[src/rtl/fifo_wr_arbiter.sv]
// Round-robin, packet-locked arbiter sharing one FIFO write port among
// NUM_REQ requesters in the write clock domain. Once a requester wins, it
// keeps the port until its last beat is accepted, so packets never
// interleave in the FIFO. Per-requester packet counters and a saturating
// full-stall counter are provided for debug.
module fifo_wr_arbiter #(
  parameter int DATA_WIDTH = 8,
  parameter int NUM_REQ    = 4,
  parameter int CNT_WIDTH  = 16,
  localparam int GW        = (NUM_REQ > 1) ? $clog2(NUM_REQ) : 1
) (
  input  logic                          clk,
  input  logic                          rst_n,
  input  logic [NUM_REQ-1:0]            req_valid,
  input  logic [NUM_REQ*DATA_WIDTH-1:0] req_data,
  input  logic [NUM_REQ-1:0]            req_last,
  output logic [NUM_REQ-1:0]            req_ready,
  input  logic                          fifo_full,
  output logic                          fifo_wr_en,
  output logic [DATA_WIDTH-1:0]         fifo_wr_data,
  output logic [GW-1:0]                 grant_id,
  output logic                          busy,
  output logic [NUM_REQ*CNT_WIDTH-1:0]  pkt_count,
  output logic [CNT_WIDTH-1:0]          stall_count
);

  typedef enum logic {
    IDLE  = 1'b0,
    BURST = 1'b1
  } state_e;

  state_e                  state_q;
  logic                    busy_q;
  logic [GW-1:0]           grant_q;
  logic [GW-1:0]           rr_ptr_q;
  logic [CNT_WIDTH-1:0]    pkt_cnt_q [NUM_REQ];
  logic [CNT_WIDTH-1:0]    stall_q;

  logic [DATA_WIDTH-1:0]   data_arr [NUM_REQ];
  logic [2*NUM_REQ-1:0]    rot_valid;
  logic                    win_found;
  int                      win_sum;
  logic [GW-1:0]           win_idx;
  logic                    in_burst;
  logic                    own_valid;
  logic                    last_acc;
  logic [GW-1:0]           next_ptr;

  // Increment that sticks at all-ones instead of wrapping.
  function automatic logic [CNT_WIDTH-1:0] sat_inc(input logic [CNT_WIDTH-1:0] v);
    return (&v) ? v : v + CNT_WIDTH'(1);
  endfunction

  assign in_burst  = (state_q == BURST);
  assign own_valid = req_valid[grant_q];
  assign last_acc  = fifo_wr_en && req_last[grant_q];
  assign next_ptr  = (grant_q == GW'(NUM_REQ - 1)) ? '0 : grant_q + GW'(1);

  // Round-robin pick: rotate the valid vector so rr_ptr sits at bit 0, take
  // the lowest set bit, then map the offset back to an absolute index.
  always_comb begin
    rot_valid = {req_valid, req_valid} >> rr_ptr_q;
    win_found = 1'b0;
    win_sum   = 0;
    for (int k = NUM_REQ - 1; k >= 0; k--) begin
      if (rot_valid[k]) begin
        win_found = 1'b1;
        win_sum   = int'(rr_ptr_q) + k;
      end
    end
    if (win_sum >= NUM_REQ) begin
      win_sum = win_sum - NUM_REQ;
    end
    win_idx = GW'(win_sum);
  end

  // Only the owner sees ready; it follows fifo_full combinationally.
  always_comb begin
    req_ready = '0;
    if (in_burst) begin
      req_ready[grant_q] = !fifo_full;
    end
  end

  assign fifo_wr_en = in_burst && own_valid && !fifo_full;

  // Unpack the flat requester data bus so the owner's beat can be muxed.
  always_comb begin
    for (int i = 0; i < NUM_REQ; i++) begin
      data_arr[i] = req_data[i*DATA_WIDTH +: DATA_WIDTH];
    end
  end

  assign fifo_wr_data = data_arr[grant_q];

  // Pack the per-requester counters onto the flat debug bus.
  always_comb begin
    for (int i = 0; i < NUM_REQ; i++) begin
      pkt_count[i*CNT_WIDTH +: CNT_WIDTH] = pkt_cnt_q[i];
    end
  end

  assign grant_id    = grant_q;
  assign busy        = busy_q;
  assign stall_count = stall_q;

  // Arbitration FSM: grant in IDLE, hold the lock until the last beat.
  always_ff @(posedge clk or negedge rst_n) begin
    if (!rst_n) begin
      state_q  <= IDLE;
      busy_q   <= 1'b0;
      grant_q  <= '0;
      rr_ptr_q <= '0;
    end else begin
      case (state_q)
        IDLE: begin
          if (win_found) begin
            state_q <= BURST;
            busy_q  <= 1'b1;
            grant_q <= win_idx;
          end
        end
        BURST: begin
          if (last_acc) begin
            state_q  <= IDLE;
            busy_q   <= 1'b0;
            rr_ptr_q <= next_ptr;
          end
        end
        default: begin
          state_q <= IDLE;
          busy_q  <= 1'b0;
        end
      endcase
    end
  end

  // Debug counters: wrapping packet counts, saturating full-stall count.
  always_ff @(posedge clk or negedge rst_n) begin
    if (!rst_n) begin
      for (int i = 0; i < NUM_REQ; i++) begin
        pkt_cnt_q[i] <= '0;
      end
      stall_q <= '0;
    end else begin
      if (last_acc) begin
        pkt_cnt_q[grant_q] <= pkt_cnt_q[grant_q] + CNT_WIDTH'(1);
      end
      if (in_burst && own_valid && fifo_full) begin
        stall_q <= sat_inc(stall_q);
      end
    end
  end

endmodule

[config.mk]
export PLATFORM = asap7
export DESIGN_NAME = fifo_wr_arbiter
export DESIGN_NICKNAME = d
export VERILOG_FILES = /design/src/rtl/fifo_wr_arbiter.sv
export SDC_FILE = /design/constraint.sdc
export NUM_CORES = 1
export LEC_CHECK = 0
export BUFFER_PORTS_ARGS = -buffer_cell BUFx3_ASAP7_75t_R
export CAP_MARGIN = 20
export CELL_PAD_IN_SITES_DETAIL_PLACEMENT = 1
export CELL_PAD_IN_SITES_GLOBAL_PLACEMENT = 2
export CORE_ASPECT_RATIO = 2
export CORE_UTILIZATION = 37
export CORNER = WC
export DETAILED_ROUTE_END_ITERATION = 8
export GPL_TIMING_DRIVEN = 0
export HOLD_SLACK_MARGIN = 12.0
export PLACE_DENSITY_LB_ADDON = 0.1
export RECOVER_POWER = 25
export SLEW_MARGIN = 25
export SYNTH_ARGS = -nofsm -noshare
export SYNTH_HDL_FRONTEND = slang
export SYNTH_SLANG_ARGS = --single-unit
[constraint.sdc]
# times in ps, capacitances in fF
create_clock -name clk -period 760 [get_ports clk]
set_clock_uncertainty 10 [all_clocks]
set_input_delay 38 -clock clk [delete_from_list [all_inputs] [get_ports clk]]
set_output_delay 38 -clock clk [all_outputs]
set_load 10 [all_outputs]
# ---- Yosys cells after proc, flatten, opt, wreduce, memory -nomap -nowiden
# Index checks and enable logic that the tools add are counted.
dict set report totals {
  register_bits 86
  inputBits 43
  output_inout_bits 96
  elab_cells 73
}
dict set report op_classes {
  n_addsub 7
  order_cmp 5
  n_eq_ne 3
  shift 1
  mux 32
  bitwise_logic 4
  n_reduce_logical 12
}
# operator count
set op_table {}
lappend op_table {{$bwmux 64} 1}
lappend op_table {{$mux 32} 2}
lappend op_table {{$mux 16} 3}
lappend op_table {{$add 16x1->16 const B} 2}
lappend op_table {{$bmux 16 s2} 1}
lappend op_table {{$demux 16 s2} 1}
lappend op_table {{$ge 32x4->1 const B} 1}
lappend op_table {{$bmux 8 s2} 1}
lappend op_table {{$mux 8} 2}
lappend op_table {{$reduce_and 16->1} 1}
lappend op_table {{$mux 1} 11}
lappend op_table {{$reduce_and 2->1} 4}
lappend op_table {{$shr 8x2->4} 1}
lappend op_table {{$add 2x2->3 const B} 2}
lappend op_table {{$logic_and 1x1->1} 6}
lappend op_table {{$mux 3} 2}
lappend op_table {{$and 4x4->4} 1}
lappend op_table {{$bmux 1 s2} 2}
lappend op_table {{$mux 2} 2}
lappend op_table {{$mux 4} 1}
lappend op_table {{$pmux 1 s2} 2}
lappend op_table {{$add 2x1->3 const B} 1}
lappend op_table {{$ge 3x3->1 const B} 1}
lappend op_table {{$lt 2x3->1 const B} 1}
lappend op_table {{11 further kinds} 12}

# ---- Longest topological paths before layout
# Gate-level depths: netlist (run 1).
dict set report depth {
  depth_word 7
  ltp_mapped 11
  depth_no_buf 6
}

# ---- Least setup slack after synthesis (run 1)
# No wires, ideal clock.
dict set report synth_path {
  kind {reg-to-reg}
  from {reg grant_q[0], in the netlist grant_id[0]}
  to {reg pkt_cnt_q, in the netlist pkt_count[49]}
  setup_ps 35.5
  t_arrival_ps 513.6
  t_required_ps 714.5
  setup_slack_ps 200.9
  stages_incl_launch_ff 9
  path_buffers 4
  period_less_slack_ps 559.1
  cell_sequence {DFFASRHQNx1 -> BUFx12f -> BUFx3 -> OA211x2 -> OR5x1 -> BUFx3 -> NOR2x1 -> BUFx2 -> OA21x2}
}
dict set report synth_via {
  elab_chain_len 6
  word_cells_on_any_way 18
  cone_classes {1 x add/sub; 2 x order compare; 10 x mux; 1 x bitwise; 4 x reduce/logical}
}
# item line_no
set synth_lines {}
lappend synth_lines {{start, declared} 34} ;# logic [GW-1:0] grant_q;
lappend synth_lines {{start signal, assigned} 120} ;# grant_q <= win_idx;
lappend synth_lines {{$not 2->3 (not written as such)} 147} ;# pkt_cnt_q[grant_q] <= pkt_cnt_q[grant_q] + CNT_WIDTH'(1);
lappend synth_lines {{$bmux 16 s2 (tied with other cells)} 147}
lappend synth_lines {{$mux 16 (not written as such) or $logic_and 1x1->1 (tied branches)} 147}
lappend synth_lines {{$mux 16 (not written as such)} 147}
lappend synth_lines {{$add 16x1->16 or $demux 16 s2 (tied branches)} 147}
lappend synth_lines {{$bwmux 64} 147}
lappend synth_lines {{end signal, assigned by index} 147}
lappend synth_lines {{end, declared} 36} ;# logic [CNT_WIDTH-1:0] pkt_cnt_q [NUM_REQ];
# Several ways; a longest one is shown, not always the timed one. The select of a mux whose other input is x is not followed.
# A chain may end at the register's enable or synchronous reset.

# ---- Final worst setup path (run 1)
# Same ends and word-level chain as after synthesis.

==> parameters.txt, run 1 <==
Parameter                              Value

Die
  Die H ... 23.5 um
  Floorplan Core Area ... ~230 sq um
  Row cnt ... around 80
  Die Span X ... 12.8 um
  Boundary Pins ... around 140
  Floorplan die area ... between 300 and 400 sq um
  Initial cell density of the core ... a little under two fifths

Synth
  Yosys reg bits ... 86
  Yosys top cell by area ... DFFASRHQNx1_ASAP7_75t_R
  Biggest area contributors in the synthesized netlist ... DFFASRHQNx1_ASAP7_75t_R, AND2x2_ASAP7_75t_R, AO211x2_ASAP7_75t_R
  Synth cell types ... 35
  Post-synthesis async set-or-reset flop share ... 100%
  Yosys warnings ... 1
  Most common flop cell mapped by yosys ... DFFASRHQNx1_ASAP7_75t_R
  Cell count after synthesis ... slightly above 600
  Share of synthesized area occupied by flip-flops and latches ... a little under two fifths
  Post-synth top area share ... 38.0%
  Synth Area per Inst ... 0.139 sq um
  Post-synth design cell area ... around 86 sq um

Placement
  Place WS ... approximately 130 ps
  Buffers added on ports ... between 100 and 150
  Routability congestion estimate ... between 0.5 and 0.6
  Final HPWL DP ... 2020 um
  Placed Instances ... between 1k and 1.5k

STA
  Count of endpoints failing hold in the final timing report ... 0
  Setup TNS ... 0 ps
  Unrepaired setup endpoints after global routing ... no
  Crit path time final ... 641 ps
  Remaining max-slew budget at the tightest pin ... roughly a fifth
  Worst Max-Slew Pin Slew ... about 260 ps
  Maximum achievable frequency ... 1.56 GHz
  Final slew viol count ... 0
  Worst Slack Setup Final ... between 100 and 150 ps
  Worst Hold Slack ... ~17 ps
  # setup viols final ... 0
  Final period util ... ~84%

Detailed routing
  Vias per inst ... 6.45
  Wire length per cell after detailed routing ... ~2.5 um
  Remaining design rule violation count ... 0
  Aggregate routed wire length ... ~2500 um
  Via count ... ~6.6k
  DRT iter0 DRCs ... 62
  Number of search-and-repair iterations in the first detailed-routing pass ... 4
  Post-detailed-route count of antenna-violating nets ... 0

Layout
  Post-route non-filler standard cell count ... between 1k and 1.5k
  Ratio of cells with drive above 1 in the final layout ... roughly 46%
  Fin nets ... 900
  Fillers ... roughly 1.6k
  Antenna cell count ... 0
  Area growth, synth to finish ... 27.3%

Power
  Internal power ... around 0.48 mW
  Static leakage ... about 1100 nW
  VDD IR-drop max ... 4.38 mV
  Clock Power Share ... under 10%
  Switching part of the total ... 51.4%
  Fraction of power consumed by combinational cells ... 70.6%
  Net load switching power ... between 0.5 and 0.6 mW
  Power density over cell area ... ~9000 nW/um^2
  Sequential fraction of design power ... ~20%

Worst setup path
  Type of origin of the critical path ... flop
  Critical Path Source ... grant_id[0]
  Type of element capturing the critical path ... flop
  Worst Setup Path Type ... flop to flop
  Reg2reg start ... grant_id[0]
  Number of cell instances on the worst register-to-register path ... 8
  Arrival time at the worst endpoint ... between 600 and 700 ps
  Setup slack of the most critical reg-to-reg path ... 119 ps
  Crit path required time ... 800 ps
  Maximum fanout along the worst path ... 10

Clock tree
  Total of hold buffers inserted after clock tree synthesis ... 3
  Register clock-pin slew on the reported worst setup and hold paths ... 25 ps
  Deepest level of the CTS H-tree ... 3
  Clock tree from TritonCTS ... done
  Post-CTS sizing ... 0
  Post-CTS setup repair buffer count ... 0
  Insertion delay of the later-clocked pin in the worst-skew pair ... about 79 ps
  Clock tree buffer depth ... 2
  Root buffer selected by CTS ... BUFx8_ASAP7_75t_R
  CTS Sinks ... 86
  Number of buffers created by CTS ... 9

Hold path
  Worst Min Path Start ... req_valid[2]
  Worst hold path depth ... 4
  Path class of the lowest-slack min-delay path ... primary input to flop

Flow run
  Maximum capacitance violations ... 0

Global routing
  Global routing usage summed across all routing layers ... roughly a tenth
  Global route overflow ... 0
  First-pass GRT wire length ... 3770 um
  Largest net degree at the start of global routing ... 37
  Vias in the first global route ... 6666

Outcome
  Outcome ... completed
## routing by layer
layer | wire length, um | GRT usage, % | vias up
M5 | 54 | 2.45 | 0
M6 | 0 | 0 | 0
M4 | 180 | 3.20 | 56
M3 | 1490 | 25.4 | 289
M1 | - | - | 2455
M2 | 798 | 17.4 | 3783
M7 | 0 | 0 | -
## worst max-delay path: stages, from the launching register on
cell	delay, ps
DFFASRHQNx1_ASAP7_75t_R	105
BUFx12f_ASAP7_75t_R	43
BUFx3_ASAP7_75t_R	42
OA211x2_ASAP7_75t_R	52
OR5x1_ASAP7_75t_R	96
BUFx3_ASAP7_75t_R	59
NOR2x1_ASAP7_75t_R	63
BUFx2_ASAP7_75t_R	86
OA21x2_ASAP7_75t_R	50
## layout by cell type (no fill, tap or decap), types with 5 or more instances in the layout
cell | synthesis | layout
DFFASRHQNx1_ASAP7_75t_R | 86 | 86
AO21x1_ASAP7_75t_R | 52 | 52
AO211x2_ASAP7_75t_R | 24 | 24
OAI21x1_ASAP7_75t_R | 7 | 7
AOI211x1_ASAP7_75t_R | 6 | 6
TIEHIx1_ASAP7_75t_R | 1 | 86
BUFx2_ASAP7_75t_R | 21 | 28
AND3x1_ASAP7_75t_R | 6 | 6
OR5x1_ASAP7_75t_R | 5 | 5
OR3x1_ASAP7_75t_R | 11 | 11
OR2x2_ASAP7_75t_R | 13 | 13
BUFx3_ASAP7_75t_R | 14 | 151
AO31x2_ASAP7_75t_R | 12 | 12
INVx1_ASAP7_75t_R | 95 | 95
NOR2x1_ASAP7_75t_R | 17 | 17
AO22x1_ASAP7_75t_R | 12 | 12
BUFx8_ASAP7_75t_R | 0 | 11
OR4x1_ASAP7_75t_R | 15 | 15
XNOR2x2_ASAP7_75t_R | 20 | 20
NAND2x1_ASAP7_75t_R | 33 | 33
AOI21x1_ASAP7_75t_R | 17 | 17
AND2x2_ASAP7_75t_R | 90 | 90
OA211x2_ASAP7_75t_R | 14 | 14
OA21x2_ASAP7_75t_R | 23 | 23
## area by class of cell
| cell class | count | area (sq um) | share of cell area [%] |
|---|---|---|---|
| buffer | 40 | 3.72 | 3.40 |
| clock buffer | 15 | 2.61 | 2.39 |
| clock inverter | 1 | 0.0729 | 0.0667 |
| inverter | 96 | 4.24 | 3.88 |
| multi-input combinational | 395 | 45.2 | 41.4 |
| sequential | 86 | 32.6 | 29.8 |
| tap | 158 | 4.61 | 4.22 |
| tie | 86 | 3.76 | 3.44 |
| timing repair buffer | 143 | 12.4 | 11.4 |
## per-stage QoR
stage | util [%] | area [sq um] | power [mW]
floorplan | - | 89.6 | 0.750
detailed placement | 46.9 | 107 | 0.900
CTS | 48.1 | 110 | 0.990
global placement | 46.6 | 106 | 0.893
finish | 47.9 | 109 | 0.985
global route | 47.9 | 109 | 1.02
## cells in the mapped netlist, types with 7 or more instances
| cell | instances |
|---|---|
| OR4x1_ASAP7_75t_R | 15 |
| OA211x2_ASAP7_75t_R | 14 |
| NAND2x1_ASAP7_75t_R | 33 |
| BUFx2_ASAP7_75t_R | 21 |
| AND2x2_ASAP7_75t_R | 90 |
| BUFx3_ASAP7_75t_R | 14 |
| INVx1_ASAP7_75t_R | 95 |
| DFFASRHQNx1_ASAP7_75t_R | 86 |
| OR2x2_ASAP7_75t_R | 13 |
| AO211x2_ASAP7_75t_R | 24 |
| AO21x1_ASAP7_75t_R | 52 |
| OA21x2_ASAP7_75t_R | 23 |
| XNOR2x2_ASAP7_75t_R | 20 |
| AOI21x1_ASAP7_75t_R | 17 |
| AO22x1_ASAP7_75t_R | 12 |
| OAI21x1_ASAP7_75t_R | 7 |
| OR3x1_ASAP7_75t_R | 11 |
| AO31x2_ASAP7_75t_R | 12 |
| NOR2x1_ASAP7_75t_R | 17 |
## path summary, 6_finish.rpt
kind	to
setup reg to reg	pkt_count[49]
hold / removal	grant_id[1]
max in group asynchronous	pkt_count[3]
min in group asynchronous	pkt_count[47]
setup / recovery	pkt_count[49]
hold reg to reg	stall_count[15]
## sequential cells by signal (all words and copies together) (netlist names)
name         cells
busy             1
grant_id         2
in_burst         1
pkt_count       64
rr_ptr_q         2
stall_count     16
## power by group through the flow
stage / Sequential (mW) / Clock (mW) / Combinational [mW]
after detailed placement: 0.203 / 0 / 0.697
after global routing: 0.204 / 0.0933 / 0.720
after CTS: 0.201 / 0.0899 / 0.700
after floorplan: 0.195 / 0 / 0.555
after global placement: 0.201 / 0 / 0.692
final: 0.200 / 0.0892 / 0.695
## logic make-up after synthesis
logic type	count (synthesis)	share of synthesized area, %
AO/OA/AOI/OAI	178	28.1
XOR/XNOR	20	3.74
buffers and inverters	136	9.27
flip-flops	86	38.0
other	1	0.0510
AND/OR/NAND/NOR	197	20.8
Power figures use the tool's default switching activity.
==> inputs of run 2 (changes only) <==
--- a/config.mk
+++ b/config.mk
@@ -10,7 +10,7 @@
 export CELL_PAD_IN_SITES_DETAIL_PLACEMENT = 1
 export CELL_PAD_IN_SITES_GLOBAL_PLACEMENT = 2
 export CORE_ASPECT_RATIO = 2
-export CORE_UTILIZATION = 37
+export CORE_UTILIZATION = 33
 export CORNER = WC
 export DETAILED_ROUTE_END_ITERATION = 8
 export GPL_TIMING_DRIVEN = 0
==> constraint.sdc (replaced) <==
# times in ps, capacitances in fF
create_clock -name clk -period 559 [get_ports clk]
set_clock_uncertainty 10 [all_clocks]
set_input_delay 27.95 -clock clk [delete_from_list [all_inputs] [get_ports clk]]
set_output_delay 27.95 -clock clk [all_outputs]
set_load 10 [all_outputs]
==> run 2 against run 1 <==
The flow now finishes with violations (negative setup slack); critical path depth shrank 1; die area grew 11%; global-route usage shrank 1.2 points; count of clock-buffer cells in the layout shrank 3; critical endpoint is now pkt_count[5]; highest routed layer unchanged.
==> parameters.txt, run 2 (same netlist as run 1, synthesis figures left out) <==
Parameter                              Value

Worst setup path
  Reg2reg start ... grant_id[1] (was grant_id[0])
  Crit path required time ... 601 ps (was 800 ps)
  Setup slack of the most critical reg-to-reg path ... -3 ps (was 119 ps)
  Critical Path Source ... grant_id[1] (was grant_id[0])
  Maximum fanout along the worst path ... 10 (unchanged)
  Type of origin of the critical path ... flop (unchanged)
  Type of element capturing the critical path ... flop (unchanged)
  Worst Setup Path Type ... flop to flop (unchanged)
  Arrival time at the worst endpoint ... 604 ps (was 681 ps)

Power
  Sequential fraction of design power ... 20.0% (was 20.3%)
  Internal power ... 0.664 mW (was 0.477 mW)
  Clock Power Share ... 7.4% (was 9.1%)
  VDD IR-drop max ... 1.97 mV (was 4.38 mV)
  Net load switching power ... 0.694 mW (was 0.506 mW)
  Static leakage ... 1230 nW (was 1110 nW)
  Fraction of power consumed by combinational cells ... 72.6% (was 70.6%)
  Power density over cell area ... 11900 nW/um^2 (was 9010 nW/um^2)
  Switching part of the total ... 51.1% (was 51.4%)

Clock tree
  Clock tree from TritonCTS ... done (unchanged)
  Clock tree buffer depth ... 2 (unchanged)
  Root buffer selected by CTS ... BUFx8_ASAP7_75t_R (unchanged)
  Register clock-pin slew on the reported worst setup and hold paths ... 24 ps (was 25 ps)
  Insertion delay of the later-clocked pin in the worst-skew pair ... 82 ps (was 79 ps)
  Number of buffers created by CTS ... 9 (unchanged)
  CTS Sinks ... 86 (unchanged)
  Deepest level of the CTS H-tree ... 3 (unchanged)

Global routing
  Largest net degree at the start of global routing ... 34 (was 37)
  Global route overflow ... 0 (unchanged)
  Vias in the first global route ... 6397 (was 6666)
  First-pass GRT wire length ... 3590 um (was 3770 um)
  Global routing usage summed across all routing layers ... 8.94% (was 10.2%)

Detailed routing
  Post-detailed-route count of antenna-violating nets ... 0 (unchanged)
  Vias per inst ... 6.27 (was 6.45)
  Number of search-and-repair iterations in the first detailed-routing pass ... 4 (unchanged)
  Wire length per cell after detailed routing ... 2.31 um (was 2.47 um)
  DRT iter0 DRCs ... 152 (was 62)
  Via count ... 6559 (was 6583)
  Remaining design rule violation count ... 0 (unchanged)
  Aggregate routed wire length ... 2420 um (was 2520 um)

Placement
  Place WS ... -75.3 ps (was 125 ps)
  Placed Instances ... 1011 (was 1001)
  Buffers added on ports ... 138 (unchanged)
  DP Area ... 107 sq um (about the same)
  Final HPWL DP ... 1800 um (was 2020 um)
  Routability congestion estimate ... 0.594 (was 0.572)

Outcome
  Violated checks ... negative setup slack
  Outcome ... complete, but fails checks (was completed)

Layout
  Max FFs per register ... 64 (unchanged)
  Fin nets ... 917 (was 900)
  Design Area, Final ... 114 sq um (was 109 sq um)
  Most frequent cells in the layout ... BUFx3_ASAP7_75t_R, INVx1_ASAP7_75t_R, DFFASRHQNx1_ASAP7_75t_R, TIEHIx1_ASAP7_75t_R, AND2x2_ASAP7_75t_R (was BUFx3_ASAP7_75t_R, INVx1_ASAP7_75t_R, AND2x2_ASAP7_75t_R, DFFASRHQNx1_ASAP7_75t_R, TIEHIx1_ASAP7_75t_R)
  Post-route non-filler standard cell count ... 1046 (was 1020)
  Antenna cell count ... 0 (unchanged)
  Most common library cell in the layout ignoring fill and taps ... BUFx3_ASAP7_75t_R (unchanged)
  Ratio of cells with drive above 1 in the final layout ... 48.6% (was 46.4%)
  Area growth, synth to finish ... 32.5% (was 27.3%)

Die
  Floorplan Core Area ... 257 sq um (was 228 sq um)
  Die H ... 24.8 um (was 23.5 um)
  Boundary Pins ... 139 (unchanged)
  Die Span X ... 13.4 um (was 12.8 um)
  Initial cell density of the core ... 33.4% (was 37.6%)
  Row cnt ... 84 (was 79)
  Floorplan die area ... 332 sq um (was 301 sq um)

STA
  Crit path time final ... 562 ps (was 641 ps)
  Worst Slack Setup Final ... -3.30 ps (was 119 ps)
  Unrepaired setup endpoints after global routing ... yes (was no)
  Remaining max-slew budget at the tightest pin ... 25.7% (was 19.0%)
  Final slew viol count ... 0 (unchanged)
  Final period util ... 101% (was 84.4%)
  Count of endpoints failing hold in the final timing report ... 0 (unchanged)
  Worst Max-Slew Pin Slew ... 238 ps (was 259 ps)
  Maximum achievable frequency ... 1.78 GHz (was 1.56 GHz)
  # setup viols final ... 3 (was 0)

Flow run
  Maximum capacitance violations ... 0 (unchanged)

Hold path
  Path class of the lowest-slack min-delay path ... primary input to flop (unchanged)
  Worst Min Path Start ... req_valid[2] (unchanged)
## run 2: cell count changes in the layout (fill, tap and decap cells not counted), moves of 3 or more
cell	before	now
BUFx4f_ASAP7_75t_R	0	6
AND2x4_ASAP7_75t_R	0	11
BUFx3_ASAP7_75t_R	151	144
AND2x2_ASAP7_75t_R	90	79
BUFx6f_ASAP7_75t_R	3	17
BUFx10_ASAP7_75t_R	3	0
BUFx12f_ASAP7_75t_R	2	7
## run 2: metrics by stage
stage               setup TNS [ps]  power, mW  utilization, %  hold WS (ps)
global placement             -2761       1.21            41.4          80.2
CTS                          -18.1       1.35            43.7          19.7
global route                  -218       1.41            44.2          19.5
finish                       -7.63       1.36            44.2          24.4
detailed placement           -2790       1.22            41.7          32.2
floorplan                        0       1.02               -         -10.3
## run 2: critical path: stages (launching register included)
cell,delay (ps)
DFFASRHQNx1_ASAP7_75t_R,107
BUFx3_ASAP7_75t_R,59
OA211x2_ASAP7_75t_R,74
OR5x1_ASAP7_75t_R,91
OR2x2_ASAP7_75t_R,71
BUFx3_ASAP7_75t_R,57
AND2x2_ASAP7_75t_R,40
AOI21x1_ASAP7_75t_R,17
## run 2: cell type report
class                           instances  area, sq um
Clock inverter                          3        0.262
Sequential cell                        86         32.6
Inverter                               96         4.26
Timing Repair Buffer                  168         15.1
Tie cell                               86         3.76
Fill cell                            1698          143
Tap cell                              168         4.90
Buffer                                 32         4.62
Clock buffer                           12         1.79
Multi-Input combinational cell        395         46.4
## run 2: what timing repair did
| item | CTS | global route |
|---|---|---|
| hold endpoints to repair | 55 | 0 |
| pin swaps | 9 | 1 |
| hold buffers | 9 | 0 |
| gates resized for setup | 75 | 23 |
| setup buffers | 7 | 10 |
| cloned | 1 | 1 |
| setup endpoints to repair | 74 | 68 |
## run 2: path summary, 6_finish.rpt
kind | to | cells after the start
max | pkt_count[5] | 7
min | grant_id[0] | 4
max reg2reg | pkt_count[5] | 7
min reg2reg | stall_count[15] | 1
max in group asynchronous | pkt_count[60] | 6
min in group asynchronous | stall_count[6] | 5
## run 2: power by group through the flow
stage / clock, mW / sequential [mW] / combinational (mW)
floorplan: 0 / 0.265 / 0.755
global placement: 0 / 0.273 / 0.939
detailed placement: 0 / 0.274 / 0.942
CTS: 0.103 / 0.272 / 0.977
global route: 0.108 / 0.278 / 1.02
finish: 0.100 / 0.272 / 0.986
## run 2: layer usage
layer  GRT usage, %  routed length, um  vias to the layer above
M1                -                  -                     2486
M2             19.8                988                     3699
M3             17.7               1190                      297
M4             2.53                144                       77
M5             3.78                100                        0
M6                0                  0                        0
M7                0                  0                        -
==> inputs of run 3 (changes only) <==
--- a/config.mk
+++ b/config.mk
@@ -9,11 +9,9 @@
 export CAP_MARGIN = 20
 export CELL_PAD_IN_SITES_DETAIL_PLACEMENT = 1
 export CELL_PAD_IN_SITES_GLOBAL_PLACEMENT = 2
-export CORE_ASPECT_RATIO = 2
 export CORE_UTILIZATION = 33
 export CORNER = WC
 export DETAILED_ROUTE_END_ITERATION = 8
-export GPL_TIMING_DRIVEN = 0
 export HOLD_SLACK_MARGIN = 12.0
 export PLACE_DENSITY_LB_ADDON = 0.1
 export RECOVER_POWER = 25
==> run 3 against run 2 <==
First-iteration DRC count fell by 36%; routed wire length rose by 3.6%; global-route usage rose by 0.28 points; clock power fell by 8%; via count rose by 5.6%; core utilization rose by 0.53 points; count of clock-buffer cells in the layout fell by 1; the flow finishes with violations (max-slew violations, negative setup slack); worst setup slack got worse by 6.2 ps; die area fell by 1.2%; sequential cell count did not move.
==> parameters.txt, run 3 (same netlist as run 1, synthesis figures left out) <==
Parameter                              Value

Detailed routing
  Number of search-and-repair iterations in the first detailed-routing pass ... 4 (unchanged)
  Vias per inst ... 6.67 (was 6.27)
  Routed length on M3 ... 1210 um (was 1190 um)
  M4 Routed Length ... 153 um (was 144 um)
  Wire length per cell after detailed routing ... 2.41 um (was 2.31 um)
  Remaining design rule violation count ... 0 (unchanged)
  Post-detailed-route count of antenna-violating nets ... 0 (unchanged)
  Aggregate routed wire length ... 2510 um (was 2420 um)
  DRT iter0 DRCs ... 98 (was 152)
  Via count ... 6924 (was 6559)
  Routed length on M2 ... 1080 um (was 988 um)

STA
  Maximum achievable frequency ... 1.76 GHz (was 1.78 GHz)
  Final period util ... 102% (was 101%)
  Crit path time final ... 569 ps (was 562 ps)
  Final slew viol count ... 46 (was 0)
  Worst Max-Slew Pin Slew ... 322 ps (was 238 ps)
  Worst Slack Setup Final ... -9.50 ps (was -3.30 ps)
  Worst Hold Slack ... 21.5 ps (was 24.4 ps)
  Remaining max-slew budget at the tightest pin ... -0.469% (was 25.7%)
  Count of endpoints failing hold in the final timing report ... 0 (unchanged)
  # setup viols final ... 17 (was 3)
  Unrepaired setup endpoints after global routing ... yes (unchanged)

Layout
  Most frequent cells in the layout ... BUFx3_ASAP7_75t_R, INVx1_ASAP7_75t_R, DFFASRHQNx1_ASAP7_75t_R, TIEHIx1_ASAP7_75t_R, AND2x2_ASAP7_75t_R (unchanged)
  Antenna cell count ... 0 (unchanged)
  Max FFs per register ... 64 (unchanged)
  Area growth, synth to finish ... 33.6% (was 32.5%)
  Share of the core filled with cells ... 44.7% (was 44.2%)
  Most common library cell in the layout ignoring fill and taps ... BUFx3_ASAP7_75t_R (unchanged)
  Fillers ... 1722 (was 1698)
  Fin nets ... 958 (was 917)
  Design Area, Final ... 115 sq um (was 114 sq um)
  Ratio of cells with drive above 1 in the final layout ... 51.6% (was 48.6%)

Clock tree
  Clock tree buffer depth ... 2 (unchanged)
  Deepest level of the CTS H-tree ... 3 (unchanged)
  Clock tree from TritonCTS ... done (unchanged)
  Insertion delay of the later-clocked pin in the worst-skew pair ... 98 ps (was 82 ps)
  CTS Sinks ... 86 (unchanged)
  Number of buffers created by CTS ... 9 (unchanged)
  Register clock-pin slew on the reported worst setup and hold paths ... 42 ps (was 24 ps)
  Root buffer selected by CTS ... BUFx4_ASAP7_75t_R (was BUFx8_ASAP7_75t_R)

Worst setup path
  Stages on the worst setup path ... 10 (was 7)
  Type of origin of the critical path ... flop (unchanged)
  Critical Path Max Stage Delay ... 106 ps (was 107 ps)
  Critical Path Source ... grant_id[0] (was grant_id[1])
  Arrival time at the worst endpoint ... 628 ps (was 604 ps)
  Type of element capturing the critical path ... flop (unchanged)
  RR Endpoint ... pkt_count[47] (was pkt_count[5])
  Slowest stage cell on the critical path ... DFFASRHQNx1_ASAP7_75t_R (unchanged)
  Worst Path Buf+Inv ... 4 (was 2)
  Cell breakdown of the critical path ... BUFx3 > BUFx6f > NAND2x2 > OA211x2 > OR5x1 > BUFx6f > OR3x1 > BUFx3 > NAND2x1 > OA211x2 (was BUFx3 > OA211x2 > OR5x1 > OR2x2 > BUFx3 > AND2x2 > AOI21x1)
  Maximum fanout along the worst path ... 6 (was 10)
  Reg2reg start ... grant_id[0] (was grant_id[1])
  Crit path required time ... 618 ps (was 601 ps)
  Worst Setup Path Type ... flop to flop (unchanged)
  Setup slack of the most critical reg-to-reg path ... -10 ps (was -3 ps)
  Delay-heaviest family, CP ... simple AND/OR/NAND/NOR gates (unchanged)
  Number of cell instances on the worst register-to-register path ... 10 (was 7)
  Crit path capture ... pkt_count[47] (was pkt_count[5])

Placement
  Buffers added on ports ... 138 (unchanged)
  Routability congestion estimate ... 0.572 (was 0.594)
  Final HPWL DP ... 1820 um (was 1800 um)
  Place WS ... -20.4 ps (was -75.3 ps)
  DP Area ... 107 sq um (about the same)

Global routing
  Global routing usage summed across all routing layers ... 9.22% (was 8.94%)
  M2 Resource Use GR ... 22.3% (was 19.8%)
  First-pass GRT wire length ... 3760 um (was 3590 um)
  Global route overflow ... 0 (unchanged)
  M4 usage ... 1.76% (was 2.53%)
  Largest net degree at the start of global routing ... 46 (was 34)
  Global-route track usage on M3 ... 18.7% (was 17.7%)
  GR peak layer ... M2 (unchanged)
  Vias in the first global route ... 6760 (was 6397)

Hold path
  Path class of the lowest-slack min-delay path ... primary input to flop (unchanged)

Die
  Row cnt ... 59 (was 84)
  Die H ... 18.1 um (was 24.8 um)
  Initial cell density of the core ... 33.5% (was 33.4%)
  Die Span X ... 18.1 um (was 13.4 um)
  Floorplan Core Area ... 256 sq um (was 257 sq um)
  Boundary Pins ... 139 (unchanged)
  Floorplan die area ... 329 sq um (was 332 sq um)

Power
  VDD IR-drop max ... 4.81 mV (was 1.97 mV)
  Static leakage ... 1280 nW (was 1230 nW)
  Power density over cell area ... 12000 nW/um^2 (was 11900 nW/um^2)
  Overall power after layout ... 1.38 mW (was 1.36 mW)

Flow run
  Maximum capacitance violations ... 0 (unchanged)

Outcome
  Outcome ... complete, but fails checks (unchanged)
  Violated checks ... max-slew violations, negative setup slack (was negative setup slack)
run 3: changes by cell type in the layout (fill, tap and decap cells not counted), moves of 3 or more:
cell	delta
AO22x2_ASAP7_75t_R	+5
BUFx3_ASAP7_75t_R	+17
AO22x1_ASAP7_75t_R	-5
BUFx4f_ASAP7_75t_R	-4
BUFx8_ASAP7_75t_R	-8
BUFx2_ASAP7_75t_R	+30
BUFx4_ASAP7_75t_R	+9
BUFx6f_ASAP7_75t_R	-3
run 3: routing by layer:
layer	part of all wire (%)	vias to the layer above
M1	-	2570
M2	43	3956
M3	48	320
M4	6.1	78
M5	2.8	0
M6	0	0
M7	0	-
run 3: layout make-up:
class                           instances  area [sq um]  share of cell area (%)
Inverter                               96          4.32                    3.76
Tap cell                              118          3.44                    3.00
Multi-Input combinational cell        395          46.5                    40.5
Sequential cell                        86          32.6                    28.4
Clock buffer                           11          1.30                    1.13
Timing Repair Buffer                  241          22.1                    19.3
Tie cell                               86          3.76                    3.28
Clock inverter                          5         0.685                   0.597
run 3: report_power, final:
| group | leakage [nW] | total (mW) | switching, mW | internal, mW |
|---|---|---|---|---|
| clock network | 30.3 | 0.0925 | 0.0549 | 0.0376 |
| registers | 205 | 0.269 | 0.0467 | 0.222 |
| logic | 1040 | 1.02 | 0.606 | 0.411 |
| total | 1280 | 1.38 | 0.707 | 0.671 |
run 3: worst min path at each step:
stage | from | end | slack (ps) | cells past startpoint
after detailed placement | rst_n | busy | 66 | 1
after global placement | rst_n | busy | 66 | 1
after floorplan | rst_n | busy | -10 | 0
final | req_valid[2] | grant_id[1] | 22 | 5
after global routing | req_valid[2] | grant_id[1] | 21 | 5
after CTS | req_valid[2] | grant_id[1] | 17 | 5
run 3: worst min-delay path: stages:
cell                 delay (ps)
BUFx3_ASAP7_75t_R            24
OR4x1_ASAP7_75t_R            29
AND2x2_ASAP7_75t_R           35
OAI21x1_ASAP7_75t_R          14
BUFx2_ASAP7_75t_R            26
run 3: stage by stage:
| step | std cells | TNS (ps) |
|---|---|---|
| floorplan | 703 | 0 |
| global placement | 978 | -95.9 |
| detailed placement | 978 | -546 |
| CTS | 1022 | -39.5 |
| global route | 1038 | -469 |
| finish | 1038 | -105 |
run 3: timing repair:
item	in CTS	in global routing
gates cloned	3	1
hold buffers	13	0
setup buffers	12	16
pin swaps	5	22
endpoints found under the hold margin	44	0
endpoints found under the setup margin	67	58
